## src/rtl/arith_pkg.sv

```systemverilog
// Shared definitions for the multi-cycle arithmetic unit:
// aluOp encodings, control FSM states and op classification.
package arith_pkg;

    localparam logic [3:0] OP_ADD   = 4'b0000;
    localparam logic [3:0] OP_SUB   = 4'b0010;
    localparam logic [3:0] OP_SLT   = 4'b1010;
    localparam logic [3:0] OP_SLTU  = 4'b1011;
    localparam logic [3:0] OP_MULT  = 4'b0100;
    localparam logic [3:0] OP_MULTU = 4'b0101;
    localparam logic [3:0] OP_DIV   = 4'b0110;
    localparam logic [3:0] OP_DIVU  = 4'b0111;

    typedef enum logic [1:0] {
        IDLE,
        BUSY,
        DONE
    } state_t;

    // 0100..0111 are exactly the multiply/divide codes:
    // bit1 selects divide, bit0 selects unsigned.
    function automatic logic is_muldiv(input logic [3:0] op);
        return op[3:2] == 2'b01;
    endfunction

endpackage

```

## src/rtl/arith_iter_muldiv.sv

```systemverilog
// Iterative multiply/divide engine: one shift-add or restoring step
// per cycle on operand magnitudes, with sign fix-up on the outputs.
// Ports: clk, reset_n, i_start, i_div, i_uns, i_a, i_b in;
//        o_busy, o_done (last step this cycle), o_lo, o_hi, o_dz out.
module arith_iter_muldiv #(
    parameter int WIDTH = 32,
    parameter int CNT_W = $clog2(WIDTH) + 1
) (
    input  logic             clk,
    input  logic             reset_n,
    input  logic             i_start,
    input  logic             i_div,
    input  logic             i_uns,
    input  logic [WIDTH-1:0] i_a,
    input  logic [WIDTH-1:0] i_b,
    output logic             o_busy,
    output logic             o_done,
    output logic [WIDTH-1:0] o_lo,
    output logic [WIDTH-1:0] o_hi,
    output logic             o_dz
);

    logic             r_busy;
    logic [CNT_W-1:0] r_cnt;
    logic [WIDTH-1:0] r_hi;
    logic [WIDTH-1:0] r_lo;
    logic [WIDTH-1:0] r_m;
    logic [WIDTH-1:0] r_a;
    logic             r_div;
    logic             r_dz;
    logic             r_neg_q;
    logic             r_neg_r;

    logic [WIDTH-1:0]   w_ma;
    logic [WIDTH-1:0]   w_mb;
    logic [WIDTH:0]     w_sum;
    logic [WIDTH:0]     w_shl;
    logic [WIDTH:0]     w_diff;
    logic               w_qbit;
    logic [2*WIDTH-1:0] w_prod;
    logic [2*WIDTH-1:0] w_prod_fix;

    assign w_ma = (!i_uns && i_a[WIDTH-1]) ? -i_a : i_a;
    assign w_mb = (!i_uns && i_b[WIDTH-1]) ? -i_b : i_b;

    // multiply: r_lo holds the multiplier, product shifts in from the top
    assign w_sum = {1'b0, r_hi} + (r_lo[0] ? {1'b0, r_m} : '0);

    // divide: r_hi is the partial remainder, r_lo the dividend/quotient
    assign w_shl  = {r_hi, r_lo[WIDTH-1]};
    assign w_diff = w_shl - {1'b0, r_m};
    assign w_qbit = ~w_diff[WIDTH];

    assign o_busy = r_busy;
    assign o_done = r_busy && (r_cnt == CNT_W'(WIDTH - 1));

    always_ff @(posedge clk or negedge reset_n) begin
        if (!reset_n) begin
            r_busy  <= 1'b0;
            r_cnt   <= '0;
            r_hi    <= '0;
            r_lo    <= '0;
            r_m     <= '0;
            r_a     <= '0;
            r_div   <= 1'b0;
            r_dz    <= 1'b0;
            r_neg_q <= 1'b0;
            r_neg_r <= 1'b0;
        end else if (i_start) begin
            r_busy  <= 1'b1;
            r_cnt   <= '0;
            r_hi    <= '0;
            r_lo    <= i_div ? w_ma : w_mb;
            r_m     <= i_div ? w_mb : w_ma;
            r_a     <= i_a;
            r_div   <= i_div;
            r_dz    <= i_div && (i_b == '0);
            r_neg_q <= !i_uns && (i_a[WIDTH-1] ^ i_b[WIDTH-1]);
            r_neg_r <= i_div && !i_uns && i_a[WIDTH-1];
        end else if (r_busy) begin
            r_cnt <= r_cnt + 1'b1;
            if (o_done) begin
                r_busy <= 1'b0;
            end
            if (r_div) begin
                r_hi <= w_qbit ? w_diff[WIDTH-1:0] : w_shl[WIDTH-1:0];
                r_lo <= {r_lo[WIDTH-2:0], w_qbit};
            end else begin
                {r_hi, r_lo} <= {w_sum, r_lo[WIDTH-1:1]};
            end
        end
    end

    assign w_prod     = {r_hi, r_lo};
    assign w_prod_fix = r_neg_q ? -w_prod : w_prod;

    always_comb begin
        o_lo = w_prod_fix[WIDTH-1:0];
        o_hi = w_prod_fix[2*WIDTH-1:WIDTH];
        if (r_dz) begin
            o_lo = '1;
            o_hi = r_a;
        end else if (r_div) begin
            o_lo = r_neg_q ? -r_lo : r_lo;
            o_hi = r_neg_r ? -r_hi : r_hi;
        end
    end

    assign o_dz = r_dz;

endmodule

```

## src/rtl/arith_unit_mc.sv

```systemverilog
// Multi-cycle arithmetic unit: add/sub/slt/sltu in one cycle,
// mult/div through the iterative engine, valid/ready on both sides.
// Ports: clk, reset_n, in_valid, A, B, aluOp, out_ready in;
//        in_ready, out_valid, result_lo, result_hi, overflow, div_zero out.
module arith_unit_mc
    import arith_pkg::*;
#(
    parameter int WIDTH = 32,
    parameter int CNT_W = $clog2(WIDTH) + 1
) (
    input  logic             clk,
    input  logic             reset_n,
    input  logic             in_valid,
    output logic             in_ready,
    input  logic [WIDTH-1:0] A,
    input  logic [WIDTH-1:0] B,
    input  logic [3:0]       aluOp,
    output logic             out_valid,
    input  logic             out_ready,
    output logic [WIDTH-1:0] result_lo,
    output logic [WIDTH-1:0] result_hi,
    output logic             overflow,
    output logic             div_zero
);

    state_t r_state;
    state_t w_next;

    logic             r_md;
    logic [WIDTH-1:0] r_lo;
    logic             r_ovf;

    logic             w_accept;
    logic             w_is_md;
    logic [WIDTH-1:0] w_add;
    logic [WIDTH-1:0] w_sub;
    logic [WIDTH-1:0] w_simple;
    logic             w_ovf;
    logic             w_md_busy;
    logic             w_md_done;
    logic [WIDTH-1:0] w_md_lo;
    logic [WIDTH-1:0] w_md_hi;
    logic             w_md_dz;

    assign in_ready = reset_n
                   && ((r_state == IDLE)
                   ||  ((r_state == DONE) && out_ready));
    assign w_accept = in_valid && in_ready;
    assign w_is_md  = is_muldiv(aluOp);

    assign w_add = A + B;
    assign w_sub = A - B;

    always_comb begin
        w_simple = w_add;
        w_ovf    = (A[WIDTH-1] == B[WIDTH-1])
                && (w_add[WIDTH-1] != A[WIDTH-1]);
        case (aluOp)
            OP_SUB: begin
                w_simple = w_sub;
                w_ovf    = (A[WIDTH-1] != B[WIDTH-1])
                        && (w_sub[WIDTH-1] != A[WIDTH-1]);
            end
            OP_SLT: begin
                w_simple = {{(WIDTH-1){1'b0}}, $signed(A) < $signed(B)};
                w_ovf    = 1'b0;
            end
            OP_SLTU: begin
                w_simple = {{(WIDTH-1){1'b0}}, A < B};
                w_ovf    = 1'b0;
            end
            default: ;
        endcase
    end

    arith_iter_muldiv #(
        .WIDTH (WIDTH),
        .CNT_W (CNT_W)
    ) u_muldiv (
        .clk     (clk),
        .reset_n (reset_n),
        .i_start (w_accept && w_is_md),
        .i_div   (aluOp[1]),
        .i_uns   (aluOp[0]),
        .i_a     (A),
        .i_b     (B),
        .o_busy  (w_md_busy),
        .o_done  (w_md_done),
        .o_lo    (w_md_lo),
        .o_hi    (w_md_hi),
        .o_dz    (w_md_dz)
    );

    always_ff @(posedge clk or negedge reset_n) begin
        if (!reset_n) begin
            r_state <= IDLE;
        end else begin
            r_state <= w_next;
        end
    end

    always_comb begin
        w_next = r_state;
        case (r_state)
            IDLE: begin
                if (w_accept) begin
                    w_next = w_is_md ? BUSY : DONE;
                end
            end
            BUSY: begin
                if (w_md_done) begin
                    w_next = DONE;
                end
            end
            DONE: begin
                if (out_ready) begin
                    if (w_accept) begin
                        w_next = w_is_md ? BUSY : DONE;
                    end else begin
                        w_next = IDLE;
                    end
                end
            end
            default: w_next = IDLE;
        endcase
    end

    // Simple ops register their result here; mul/div results stay in
    // the engine and are selected through r_md.
    always_ff @(posedge clk or negedge reset_n) begin
        if (!reset_n) begin
            r_md  <= 1'b0;
            r_lo  <= '0;
            r_ovf <= 1'b0;
        end else if (w_accept) begin
            r_md  <= w_is_md;
            r_lo  <= w_is_md ? '0 : w_simple;
            r_ovf <= w_is_md ? 1'b0 : w_ovf;
        end
    end

    assign out_valid = (r_state == DONE) && !w_md_busy;
    assign result_lo = r_md ? w_md_lo : r_lo;
    assign result_hi = r_md ? w_md_hi : '0;
    assign overflow  = r_ovf;
    assign div_zero  = r_md && w_md_dz;

endmodule

```

## config.mk

```make
export PLATFORM = ihp-sg13g2
export DESIGN_NAME = arith_unit_mc
export DESIGN_NICKNAME = d
export VERILOG_FILES = /design/src/rtl/arith_pkg.sv /design/src/rtl/arith_iter_muldiv.sv /design/src/rtl/arith_unit_mc.sv
export SDC_FILE = /design/constraint.sdc
export NUM_CORES = 1
export LEC_CHECK = 0
export ABC_AREA = 0
export BUFFER_PORTS_ARGS = -buffer_cell sg13g2_buf_2
export CORE_MARGIN = 22
export CORE_UTILIZATION = 25
export CTS_CLUSTER_DIAMETER = 100
export DETAILED_ROUTE_END_ITERATION = 8
export GPL_ROUTABILITY_DRIVEN = 1
export PLACE_DENSITY = 0.5
export SLEW_MARGIN = 20
export SYNTH_ARGS = -nofsm -noshare
export SYNTH_HDL_FRONTEND = slang
export SYNTH_SLANG_ARGS = --single-unit
```

## constraint.sdc

```tcl
create_clock -name clk -period 4.6 [get_ports clk]
set_input_delay 0.46 -clock clk [delete_from_list [all_inputs] [get_ports clk]]
set_output_delay 0.46 -clock clk [all_outputs]
set_load 0.02 [all_outputs]
```

Word-level counts from Yosys, hierarchy flattened. Cells that the tools add are included.

Logic and storage cells: 101. Output and inout bits: 68. Register bits: 175.

Reduce and logical (&&, ||, !) cells: 23. Eq/ne operators: 14. $add $sub $neg: 10. Mux-type cells: 36. $lt $le $gt $ge: 2. Bitwise operators: 2.

Operator list (count): two-way mux 32 bit (21); negator 32 bit (4); one-hot mux 32 bit (3 select lines) (1); < comparator 32 bit (2); two-way mux 64 bit (1); negator 64 bit (1); adder 32 x 33 -> 33 bit (1); subtractor 33 x 32 -> 33 bit (1); adder 32 bit (1); zero test 32 bit (1); subtractor 32 bit (1); logical AND 1 bit (15); two-way mux 6 bit (2); two-way mux 2 bit (5); == test 4 bit (second input constant) (2); adder 6 x 1 -> 6 bit (second input constant) (1); == test 6 x 5 -> 1 bit (second input constant) (1); one-hot mux 2 bit (3 select lines) (1); == test 2 x 1 -> 1 bit (second input constant) (2); == test 4 x 2 -> 1 bit (second input constant) (1); two-way mux 1 bit (4); inequality test 2 bit (second input constant) (2); inequality test 1 bit (3); AND reduction 3 bit (1); other kinds (11) (12).

Depth between registers and ports, before layout. Gate-level depths: netlist (run 1).

Depth in word-level cells: 8. Depth in mapped cells: 22.

By module. Synthesis (run 1) repeated with hierarchy kept, for this count alone.

Cell total of the unflattened synthesis: 2959. Area, all modules: 36047.4 um2.

Modules (own cells, without submodules): arith_iter_muldiv (cells an instance 2091, instances 1, area an instance 26144.0 um2, sequential area each 6809.4 um2); arith_unit_mc (cells an instance 868, instances 1, area an instance 9903.5 um2, sequential area each 1763.6 um2).

Worst setup path before layout (run 1). OpenSTA, ideal clock, no wires.

Path type: register -> output. Start: register u_muldiv.r_lo[3]. End: output result_hi[28]. Required time: 4.140 ns. Path slack: 1.447 ns. Stages on the path, launching flop included: 21. Arrival: 2.693 ns. Cells stage by stage: dfrbpq_1 -> buf_8 -> nor4_2 -> nand4_1 -> nor4_2 -> and4_1 -> buf_8 -> nand4_1 -> or4_1 -> nor4_2 -> nand3b_1 -> buf_4 -> or4_1 -> buf_4 -> o21ai_1 -> buf_8 -> nand2_2 -> o21ai_1 -> xnor2_1 -> a21oi_1 -> nor2_1.

Word-level cells in the longest chain between the ends: 5.

Ends and longest elaborated chain: start, declared (RTL line arith_iter_muldiv.sv:26) `logic [WIDTH-1:0] r_lo;`; start signal, assigned (RTL line arith_iter_muldiv.sv:73) `r_lo <= i_div ? w_ma : w_mb;`; start signal, assigned (RTL line arith_iter_muldiv.sv:87) `r_lo <= {r_lo[WIDTH-2:0], w_qbit};`; start signal, assigned (RTL line arith_iter_muldiv.sv:89) `{r_hi, r_lo} <= {w_sum, r_lo[WIDTH-1:1]};`; negator 64 bit (RTL line arith_iter_muldiv.sv:95) `assign w_prod_fix = r_neg_q ? -w_prod : w_prod;`; two-way mux 64 bit (RTL line arith_iter_muldiv.sv:95); two-way mux 32 bit (RTL line arith_iter_muldiv.sv:103) `end else if (r_div) begin`; two-way mux 32 bit (RTL line arith_iter_muldiv.sv:100) `if (r_dz) begin`; two-way mux 32 bit (RTL line arith_unit_mc.sv:144) `assign result_hi = r_md ? w_md_hi : '0;`; end, declared (RTL line arith_unit_mc.sv:21) `output logic [WIDTH-1:0] result_hi,`.

Every way passes these cells.

Worst setup path after layout (run 1).
Start: register u_muldiv.r_lo[1]. End: output result_hi[13].

The elaborated chain is that of the path after synthesis.

==> flow_summary.ini, run 1 <==
[run_status]
status = finished, violations left
failed_checks = fanout limit

[sta]
fmax_mhz = 245
post-route-min-period_ns = 4.08
drv_slew = 0
skew_ns = 0.0318
fin_crit_sh_pct = 88.7
drv_fanout = 1
relSlewSlack_pct = 70.4
grt_setup_unrepaired = false
setup_viol_count_final = 0
fin_ws_ns = 0.521
hold_viol_final = 0
setup_tns_ns = 0
tightest_slew_ns = 0.742

[yosys]
syn-num-nets = 3058
yosys.area.top_type = dfrbpq_1
synthMuxAreaShare_pct = 1.98
synthCells = 2986
syn-cell-area_mm2 = 0.0348
synth-simple-area-share_pct = 27.1
synth_seq_cells = 175
synth_top_area_share_pct = 24.6
synth_cell_types = 34
synth_area_leaders = dfrbpq_1, o21ai_1, xnor2_1, nand2_1, buf_1
synth-xor-area-share_pct = 12.3
ys_warn_count = 1
synth_compound_area_share_pct = 23.3
synth-seq-area-share_pct = 24.6
avgSynthCellArea_um2 = 11.7
synth_comb_area_leader = simple AND/OR/NAND/NOR gates

[clock_tree]
cts_buffers = 49
clk_path_buf_depth = 3
clk_latency_ns = 0.32
cts-resized-gates = 0
cts_hold_repair.buffers = 0
cts-root-buf = buf_16
htreeDepth = 5
postCtsSetupBuffers = 0
cts_sinks = 175
cts_tree = done
cts.clk_slew.worst_paths_ns = 0.02

[worst_setup_path]
crit_family = simple AND/OR/NAND/NOR gates
crit_slowest_cell = or4_1
r2r_end = u_muldiv.r_hi[7]
worst-path-buf-inv = 2
crit_required_ns = 4.14
cp_common_cell = nor4_2
worstPathArrival_ns = 3.62
cp_max_fo = 7
startpoint_type = flop
endpoint_kind = output pin
crit_chain = nor4_2, nand4_1, nor4_2, and4_1, nand4_1, or4_1, nor4_2, nand3b_1, or4_1, or2_1, and2_1, nor2_2, nand2_1, xor2_1, a22oi_1, inv_1, buf_2
reg2regPathDepth = 19
reg2reg_from = u_muldiv.r_hi[18]
worst-setup-path-type = flop to output pin
slowest_delay_ns = 0.28
cp.depth = 17
r2r_slack_ns = 1.01

[global_routing]
grt_max_degree = 17
grt_pass1_wl_um = 150000
grt_util_all_layers_pct = 7.55
antenna_found_initial = 0
globalRouteOverflowTotal = 0
grt_pass1_vias = 20200

[routing]
avgViaCountPerCell = 6.48
drtAntennaViolNets = 0
remaining_drc_errors = 0
wire_per_inst_um = 33.0
route.vias.total = 20100
drt_iter0_drc = 1127
finalWirelength_um = 102000
firstDrtPassIters = 5

[floorplanning]
io_pins = 140
core_mm2 = 0.138
die_w_um = 417
well_tap_count = 0
die_y_um = 417
design.die.area_mm2 = 0.174
start_util_pct = 25.2
rows = 98

[final_layout]
num_antenna_cells = 0
area_growth_pct = 7.87
fin_area_mm2 = 0.0376
fin_nets = 3158
drive_gt1_share_pct = 6.74

[min_path]
worstHoldStart = u_muldiv.r_m[22]
hold_depth = 2
hold_class = flop to flop
whs_endpoint = u_muldiv.r_m[22]

[placed_design]
place.gp.congestion = 0.504
dp_hpwl_um = 85700
place_ws_ns = 0.825
postPlaceCellArea_mm2 = 0.0353
io_buffers = 139

[power]
total_leakage_power_nw = 6410
ir_drop_v = 0.0144
powerDensity_mw_per_mm2 = 289

[job]
drv_cap = 0
-- synthesized netlist by cell type, drive strengths merged --
cell type  number
and3           14
nor4           37
nand4          18
xnor2         191
or2            34
nor2b          64
dfrbpq        175
a21oi         252
or3            12
nand2         359
nor3           66
nand2b         85
a21o           45
nor2          308
a221oi         47
a22oi         118
o21ai         361
inv           159
and2           41
nand3          62
nand3b         10
and4            5
buf           370
xor2          103
or4            12
mux2           38
-- kinds of logic (layout without fill, tap and decap cells) --
group | after synthesis | after routing
mux | 38 | 38
compound gates | 823 | 823
buf+inv | 529 | 642
flops | 175 | 175
simple gates | 1127 | 1127
xor+xnor | 294 | 294
-- through the flow --
step | total power, mW | std cells | hold slack (ns) | util, %
2_1_floorplan | 7.22 | 2986 | 0.260 | -
3_3_place_gp | 8.67 | 3035 | 0.273 | 25.5
3_5_place_dp | 8.64 | 3035 | 0.276 | 25.5
4_1_cts | 10.9 | 3099 | 0.259 | 27.2
5_1_grt | 11.6 | 3099 | 0.198 | 27.2
6_report | 10.9 | 3099 | 0.277 | 27.2
-- area by class of cell --
type | instances | area (µm²)
Fill cell | 9756 | 101000
Multi-Input combinational cell | 2282 | 22500
Sequential cell | 175 | 8570
Timing Repair Buffer | 419 | 3300
Clock buffer | 49 | 2220
Inverter | 159 | 865
Clock inverter | 15 | 81.6
-- layer usage --
layer / wire length [µm] / part of all wire [%] / track usage, %
Metal2: 47400 / 46 / 16.6
Metal3: 50900 / 50 / 13.6
Metal4: 3950 / 3.9 / 0.281
Metal5: 62 / 0.061 / 0
-- registers in the layout, indices dropped and copies added (netlist names) --
| name | flops |
|---|---|
| u_muldiv.r_neg_r | 1 |
| u_muldiv.o_busy | 1 |
| u_muldiv.r_a | 32 |
| u_muldiv.r_div | 1 |
| overflow | 1 |
| u_muldiv.r_hi | 32 |
| r_state | 2 |
| r_lo | 32 |
| u_muldiv.r_m | 32 |
| u_muldiv.r_lo | 32 |
| u_muldiv.r_neg_q | 1 |
| u_muldiv.r_cnt | 6 |
| r_md | 1 |
| u_muldiv.o_dz | 1 |
-- cell usage in the layout, fill, tap and decap left out, types with 103 or more instances in the layout --
master,n
dfrbpq_1,175
xnor2_1,191
nor2_1,304
nand2_1,357
buf_1,276
inv_1,174
a21oi_1,250
xor2_1,103
buf_2,143
o21ai_1,361
a22oi_1,118
-- power breakdown --
group | internal [mW] | switching, mW
Combinational | 2.05 | 3.18
Clock | 1.55 | 0.625
Sequential | 2.95 | 0.481
-- worst min-delay path, delay by kind of cell (launching register included) --
family	cells	cell delay, ns
flops	1	0.17
compound gates	1	0.04
simple gates	1	0.03
-- worst max-delay path by stage --
| stage | start | slack (ns) | end |
|---|---|---|---|
| 2_1_floorplan | u_muldiv.r_lo[3] | 1.45 | result_hi[28] |
| 3_3_place_gp | u_muldiv.r_lo[1] | 0.85 | result_hi[13] |
| 3_5_place_dp | u_muldiv.r_lo[1] | 0.82 | result_hi[13] |
| 4_1_cts | u_muldiv.r_lo[1] | 0.47 | result_hi[13] |
| 5_1_grt | u_muldiv.r_lo[1] | 0.17 | result_hi[11] |
| 6_report | u_muldiv.r_lo[1] | 0.52 | result_hi[13] |
Power figures use the tool's default switching activity.
==> run 2: changes to the inputs <==
--- a/config.mk
+++ b/config.mk
@@ -9,9 +9,10 @@
 export BUFFER_PORTS_ARGS = -buffer_cell sg13g2_buf_2
 export CORE_MARGIN = 22
 export CORE_UTILIZATION = 25
-export CTS_CLUSTER_DIAMETER = 100
+export CTS_CLUSTER_DIAMETER = 200
 export DETAILED_ROUTE_END_ITERATION = 8
 export GPL_ROUTABILITY_DRIVEN = 1
+export MAX_ROUTING_LAYER = Metal4
 export PLACE_DENSITY = 0.5
 export SLEW_MARGIN = 20
 export SYNTH_ARGS = -nofsm -noshare
==> constraint.sdc (replaced) <==
create_clock -name clk -period 5.04 [get_ports clk]
set_input_delay 0.504 -clock clk [delete_from_list [all_inputs] [get_ports clk]]
set_output_delay 0.504 -clock clk [all_outputs]
set_load 0.02 [all_outputs]
==> flow_summary.ini, run 2 (synthesis gave the netlist of run 1 again) <==
[routing]
drtAntennaViolNets = 0
wire_per_inst_um = 33.2
avgViaCountPerCell = 6.46
remaining_drc_errors = 0
finalWirelength_um = 103000
route.vias.total = 20000
firstDrtPassIters = 5
drt_iter0_drc = 998

[final_layout]
fin_nets = 3161
most-common-layout-cells = o21ai_1, nand2_1, nor2_1
post-route-util_pct = 27.2
num_antenna_cells = 0
layout_commonest_cell = o21ai_1
area_growth_pct = 7.92
drive_gt1_share_pct = 6.64

[worst_setup_path]
startpoint_type = flop
worst-setup-path-type = flop to output pin
crit_required_ns = 4.54
endpoint_kind = output pin
worstPathArrival_ns = 3.61
cp_max_fo = 8

[run_status]
failed_checks = fanout limit
status = finished, violations left

[sta]
tightest_slew_ns = 0.757
fmax_mhz = 243
fin_hold_ws_ns = 0.282
grt_setup_unrepaired = false
relSlewSlack_pct = 69.8
post-route-min-period_ns = 4.12
fin_crit_sh_pct = 81.7
skew_ns = 0.0216
setup_tns_ns = 0
drv_fanout = 1
hold_viol_final = 0
drv_slew = 0
setup_viol_count_final = 0

[clock_tree]
htreeDepth = 5
cts_tree = done
cts.clk_slew.worst_paths_ns = 0.02
cts-root-buf = buf_16
cts_hold_repair.buffers = 0
cts-resized-gates = 0
clk_latency_ns = 0.31
postCtsSetupBuffers = 0
clk_path_buf_depth = 3
cts_sinks = 175
cts_buffers = 49

[placed_design]
dp_hpwl_um = 86600
io_buffers = 139
place.gp.congestion = 0.630

[floorplanning]
rows = 98
io_pins = 140
core_mm2 = 0.138
die_w_um = 417
die_y_um = 417
start_util_pct = 25.2
design.die.area_mm2 = 0.174
well_tap_count = 0

[global_routing]
globalRouteOverflowTotal = 0
grt_pass1_wl_um = 149000
antenna_found_initial = 1
grt_pass1_vias = 20200
grt_max_degree = 17
grt_util_all_layers_pct = 10.4

[power]
total_leakage_power_nw = 6410
powerDensity_mw_per_mm2 = 264
ir_drop_v = 0.00637

[job]
drv_cap = 0

[min_path]
hold_class = flop to flop
[run 2: cell types whose count changed in the layout (fill, tap and decap cells not counted)]
cell and delta:
buf_1 +6, buf_2 -3
[run 2: cell type report]
class / count / area, µm²
clock buffer: 49 / 2220
clock inverter: 15 / 81.6
fill: 9744 / 101000
inverter: 159 / 865
multi-input combinational: 2282 / 22500
sequential: 175 / 8570
timing repair buffer: 422 / 3320
[run 2: metrics by stage]
stage          setup WS [ns]  std cells  area [µm²]  power (mW)
6_report               0.923       3102       37600        9.93
5_1_grt                0.621       3102       37600        10.6
4_1_cts                0.872       3102       37600        9.93
3_5_place_dp            1.21       3038       35300        7.90
3_3_place_gp            1.24       3038       35300        7.92
2_1_floorplan           1.84       2986       34800        6.59
[run 2: final timing paths]
| kind | from | slack (ns) | end | cells past startpoint |
|---|---|---|---|---|
| worst min-delay path | r_lo[19] | 0.28 | r_lo[19] | 2 |
| worst max register to register | u_muldiv.r_hi[1] | 1.55 | u_muldiv.r_hi[0] | 19 |
| max in group asynchronous | reset_n | 3.06 | r_lo[29] | 7 |
| min in group asynchronous | reset_n | 0.74 | u_muldiv.r_hi[4] | 2 |
| worst max-delay path | u_muldiv.r_lo[1] | 0.92 | result_hi[27] | 18 |
| worst min register to register | r_lo[19] | 0.28 | r_lo[19] | 2 |
[run 2: where the power goes]
part / switching [mW] / internal [mW] / total (mW)
combinational: 2.92 / 1.87 / 4.79
sequential: 0.441 / 2.70 / 3.14
clock: 0.580 / 1.42 / 2.00
[run 2: critical path: stages, from the launching register on]
cell      delay [ns]
dfrbpq_1        0.24
nor4_2          0.18
nand4_1         0.25
nor4_2          0.19
and4_1          0.27
nand4_1         0.19
or4_1           0.24
nor4_2          0.15
nand3b_1        0.19
or4_1           0.25
o21ai_1         0.11
buf_1           0.25
nand2_2         0.23
nor2_2          0.11
a21oi_2         0.08
xor2_1          0.11
o21ai_1         0.11
nor2_1          0.05
buf_2           0.12
[run 2: metal layers]
| layer | wire, µm | up-vias | GRT usage (%) |
|---|---|---|---|
| Metal1 | - | 10300 | - |
| Metal2 | 47400 | 9320 | 16.2 |
| Metal3 | 51900 | 428 | 13.8 |
| Metal4 | 3610 | 0 | 0.364 |
| Metal5 | 0 | - | - |
==> run 3: changes to the inputs <==
==> constraint.sdc (replaced) <==
create_clock -name clk -period 3.8 [get_ports clk]
set_input_delay 0.38 -clock clk [delete_from_list [all_inputs] [get_ports clk]]
set_output_delay 0.38 -clock clk [all_outputs]
set_load 0.02 [all_outputs]
==> flow_summary.ini, run 3 (synthesis gave the netlist of run 1 again) <==
[run_status]
status = finished, violations left
failed_checks = fanout limit

[routing]
wire_per_inst_um = 33.4
route.vias.total = 20300
drtAntennaViolNets = 0
remaining_drc_errors = 0
avgViaCountPerCell = 6.45
finalWirelength_um = 105000
drt_iter0_drc = 1116
firstDrtPassIters = 5

[min_path]
whs_endpoint = r_state[1]
worstHoldStart = out_ready
hold_class = input port to flop
hold_depth = 2

[power]
total_leakage_power_nw = 6400
ir_drop_v = 0.00679
power_mw = 13.3
powerDensity_mw_per_mm2 = 350

[sta]
drv_slew = 0
hold_viol_final = 0
setup_viol_count_final = 0
post-route-min-period_ns = 3.54
fmax_mhz = 282
fin_hold_ws_ns = 0.234
relSlewSlack_pct = 65.5
skew_ns = 0.0145
setup_tns_ns = 0
fin_crit_sh_pct = 93.2
tightest_slew_ns = 0.865
drv_fanout = 1

[worst_setup_path]
slowest_delay_ns = 0.26
worstPathArrival_ns = 3.16
cp_common_cell = nor4_2
crit_slowest_cell = or4_1
endpoint_kind = output pin
startpoint_type = flop
crit_chain = nor4_2, nand4_1, buf_2, nor4_2, and4_2, nand4_1, or4_1, nor4_2, nand3b_1, or4_1, o21ai_1, buf_4, o21ai_1, a21oi_1, xnor2_1, a22oi_1, inv_1, buf_2
r2r_end = u_muldiv.r_hi[27]
r2r_slack_ns = 0.44
crit_required_ns = 3.42
cp_max_fo = 7
reg2regPathDepth = 17
reg2reg_from = u_muldiv.r_hi[6]
worst-setup-path-type = flop to output pin

[clock_tree]
cts_buffers = 49
cts_sinks = 175
htreeDepth = 5
clk_path_buf_depth = 3
clk_latency_ns = 0.31
cts-root-buf = buf_16
cts_tree = done
cts.clk_slew.worst_paths_ns = 0.02

[floorplanning]
start_util_pct = 25.2
die_w_um = 417
design.die.area_mm2 = 0.174
io_pins = 140
well_tap_count = 0
die_y_um = 417
rows = 98
core_mm2 = 0.138

[placed_design]
dp_hpwl_um = 87900
io_buffers = 139
place.gp.congestion = 0.630
place_inst = 3063

[final_layout]
regArea_mm2 = 0.00858
multiInputGateArea_mm2 = 0.0225
fillerInstances = 9716
most-common-layout-cells = o21ai_1, nand2_1, buf_1
area_growth_pct = 9.01
drive_gt1_share_pct = 7.00
num_antenna_cells = 0
post-route-util_pct = 27.5
fin_nets = 3202
layout_commonest_cell = o21ai_1
instances_no_fill = 3143

[global_routing]
antenna_found_initial = 0
grt_pass1_vias = 20400
globalRouteOverflowTotal = 0
grt_max_degree = 17
grt_util_all_layers_pct = 10.6
grt_pass1_wl_um = 152000

[job]
drv_cap = 0
run 3: critical path: cells and delay by family (launching register included):
| kind | cells | cell delay, ns |
|---|---|---|
| AO/OA/AOI/OAI | 4 | 0.45 |
| buffers and inverters | 4 | 0.45 |
| AND/OR/NAND/NOR | 9 | 1.64 |
| flip-flops | 1 | 0.21 |
| XOR/XNOR | 1 | 0.11 |
run 3: worst max path at each step:
stage,start,endpoint,depth (start not counted)
floorplan,u_muldiv.r_lo[3],result_hi[28],20
global placement,u_muldiv.r_lo[2],result_hi[26],18
detailed placement,u_muldiv.r_lo[1],result_hi[26],18
CTS,u_muldiv.r_lo[1],result_hi[4],17
global route,u_muldiv.r_lo[2],result_hi[26],19
finish,u_muldiv.r_lo[2],result_hi[4],18
run 3: cell type report:
type                       count  share of cell area [%]
timing repair buffer         463                    9.70
clock buffer                  49                    5.86
multi-input combinational   2282                    59.3
inverter                     159                    2.28
sequential                   175                    22.6
clock inverter                15                   0.215
run 3: per-stage QoR:
step	instance area [µm²]	setup WS [ns]
after global placement	35500	0.349
final	38000	0.259
after floorplan	34800	0.727
after global routing	38000	-0.0171
after CTS	37800	0.00791
after detailed placement	35500	0.273
run 3: routing by layer:
metal / track usage (%) / wire length, µm / vias up
Metal1: - / - / 10400
Metal2: 16.6 / 48600 / 9472
Metal3: 14.1 / 52600 / 435
Metal4: 0.347 / 3690 / 0
Metal5: - / 0 / -
run 3: what timing repair did:
action,in CTS,in global routing
setup endpoints to repair,11,32
hold buffers,0,0
gates cloned,0,0
pin swaps,0,11
resized for setup,2,9
setup buffers,0,16
run 3: where the power goes:
| part | internal (mW) | switching, mW | total, mW |
|---|---|---|---|
| combinational | 2.54 | 3.89 | 6.43 |
| sequential | 3.58 | 0.608 | 4.19 |
| clock | 1.88 | 0.770 | 2.66 |
| total | 8.00 | 5.27 | 13.3 |
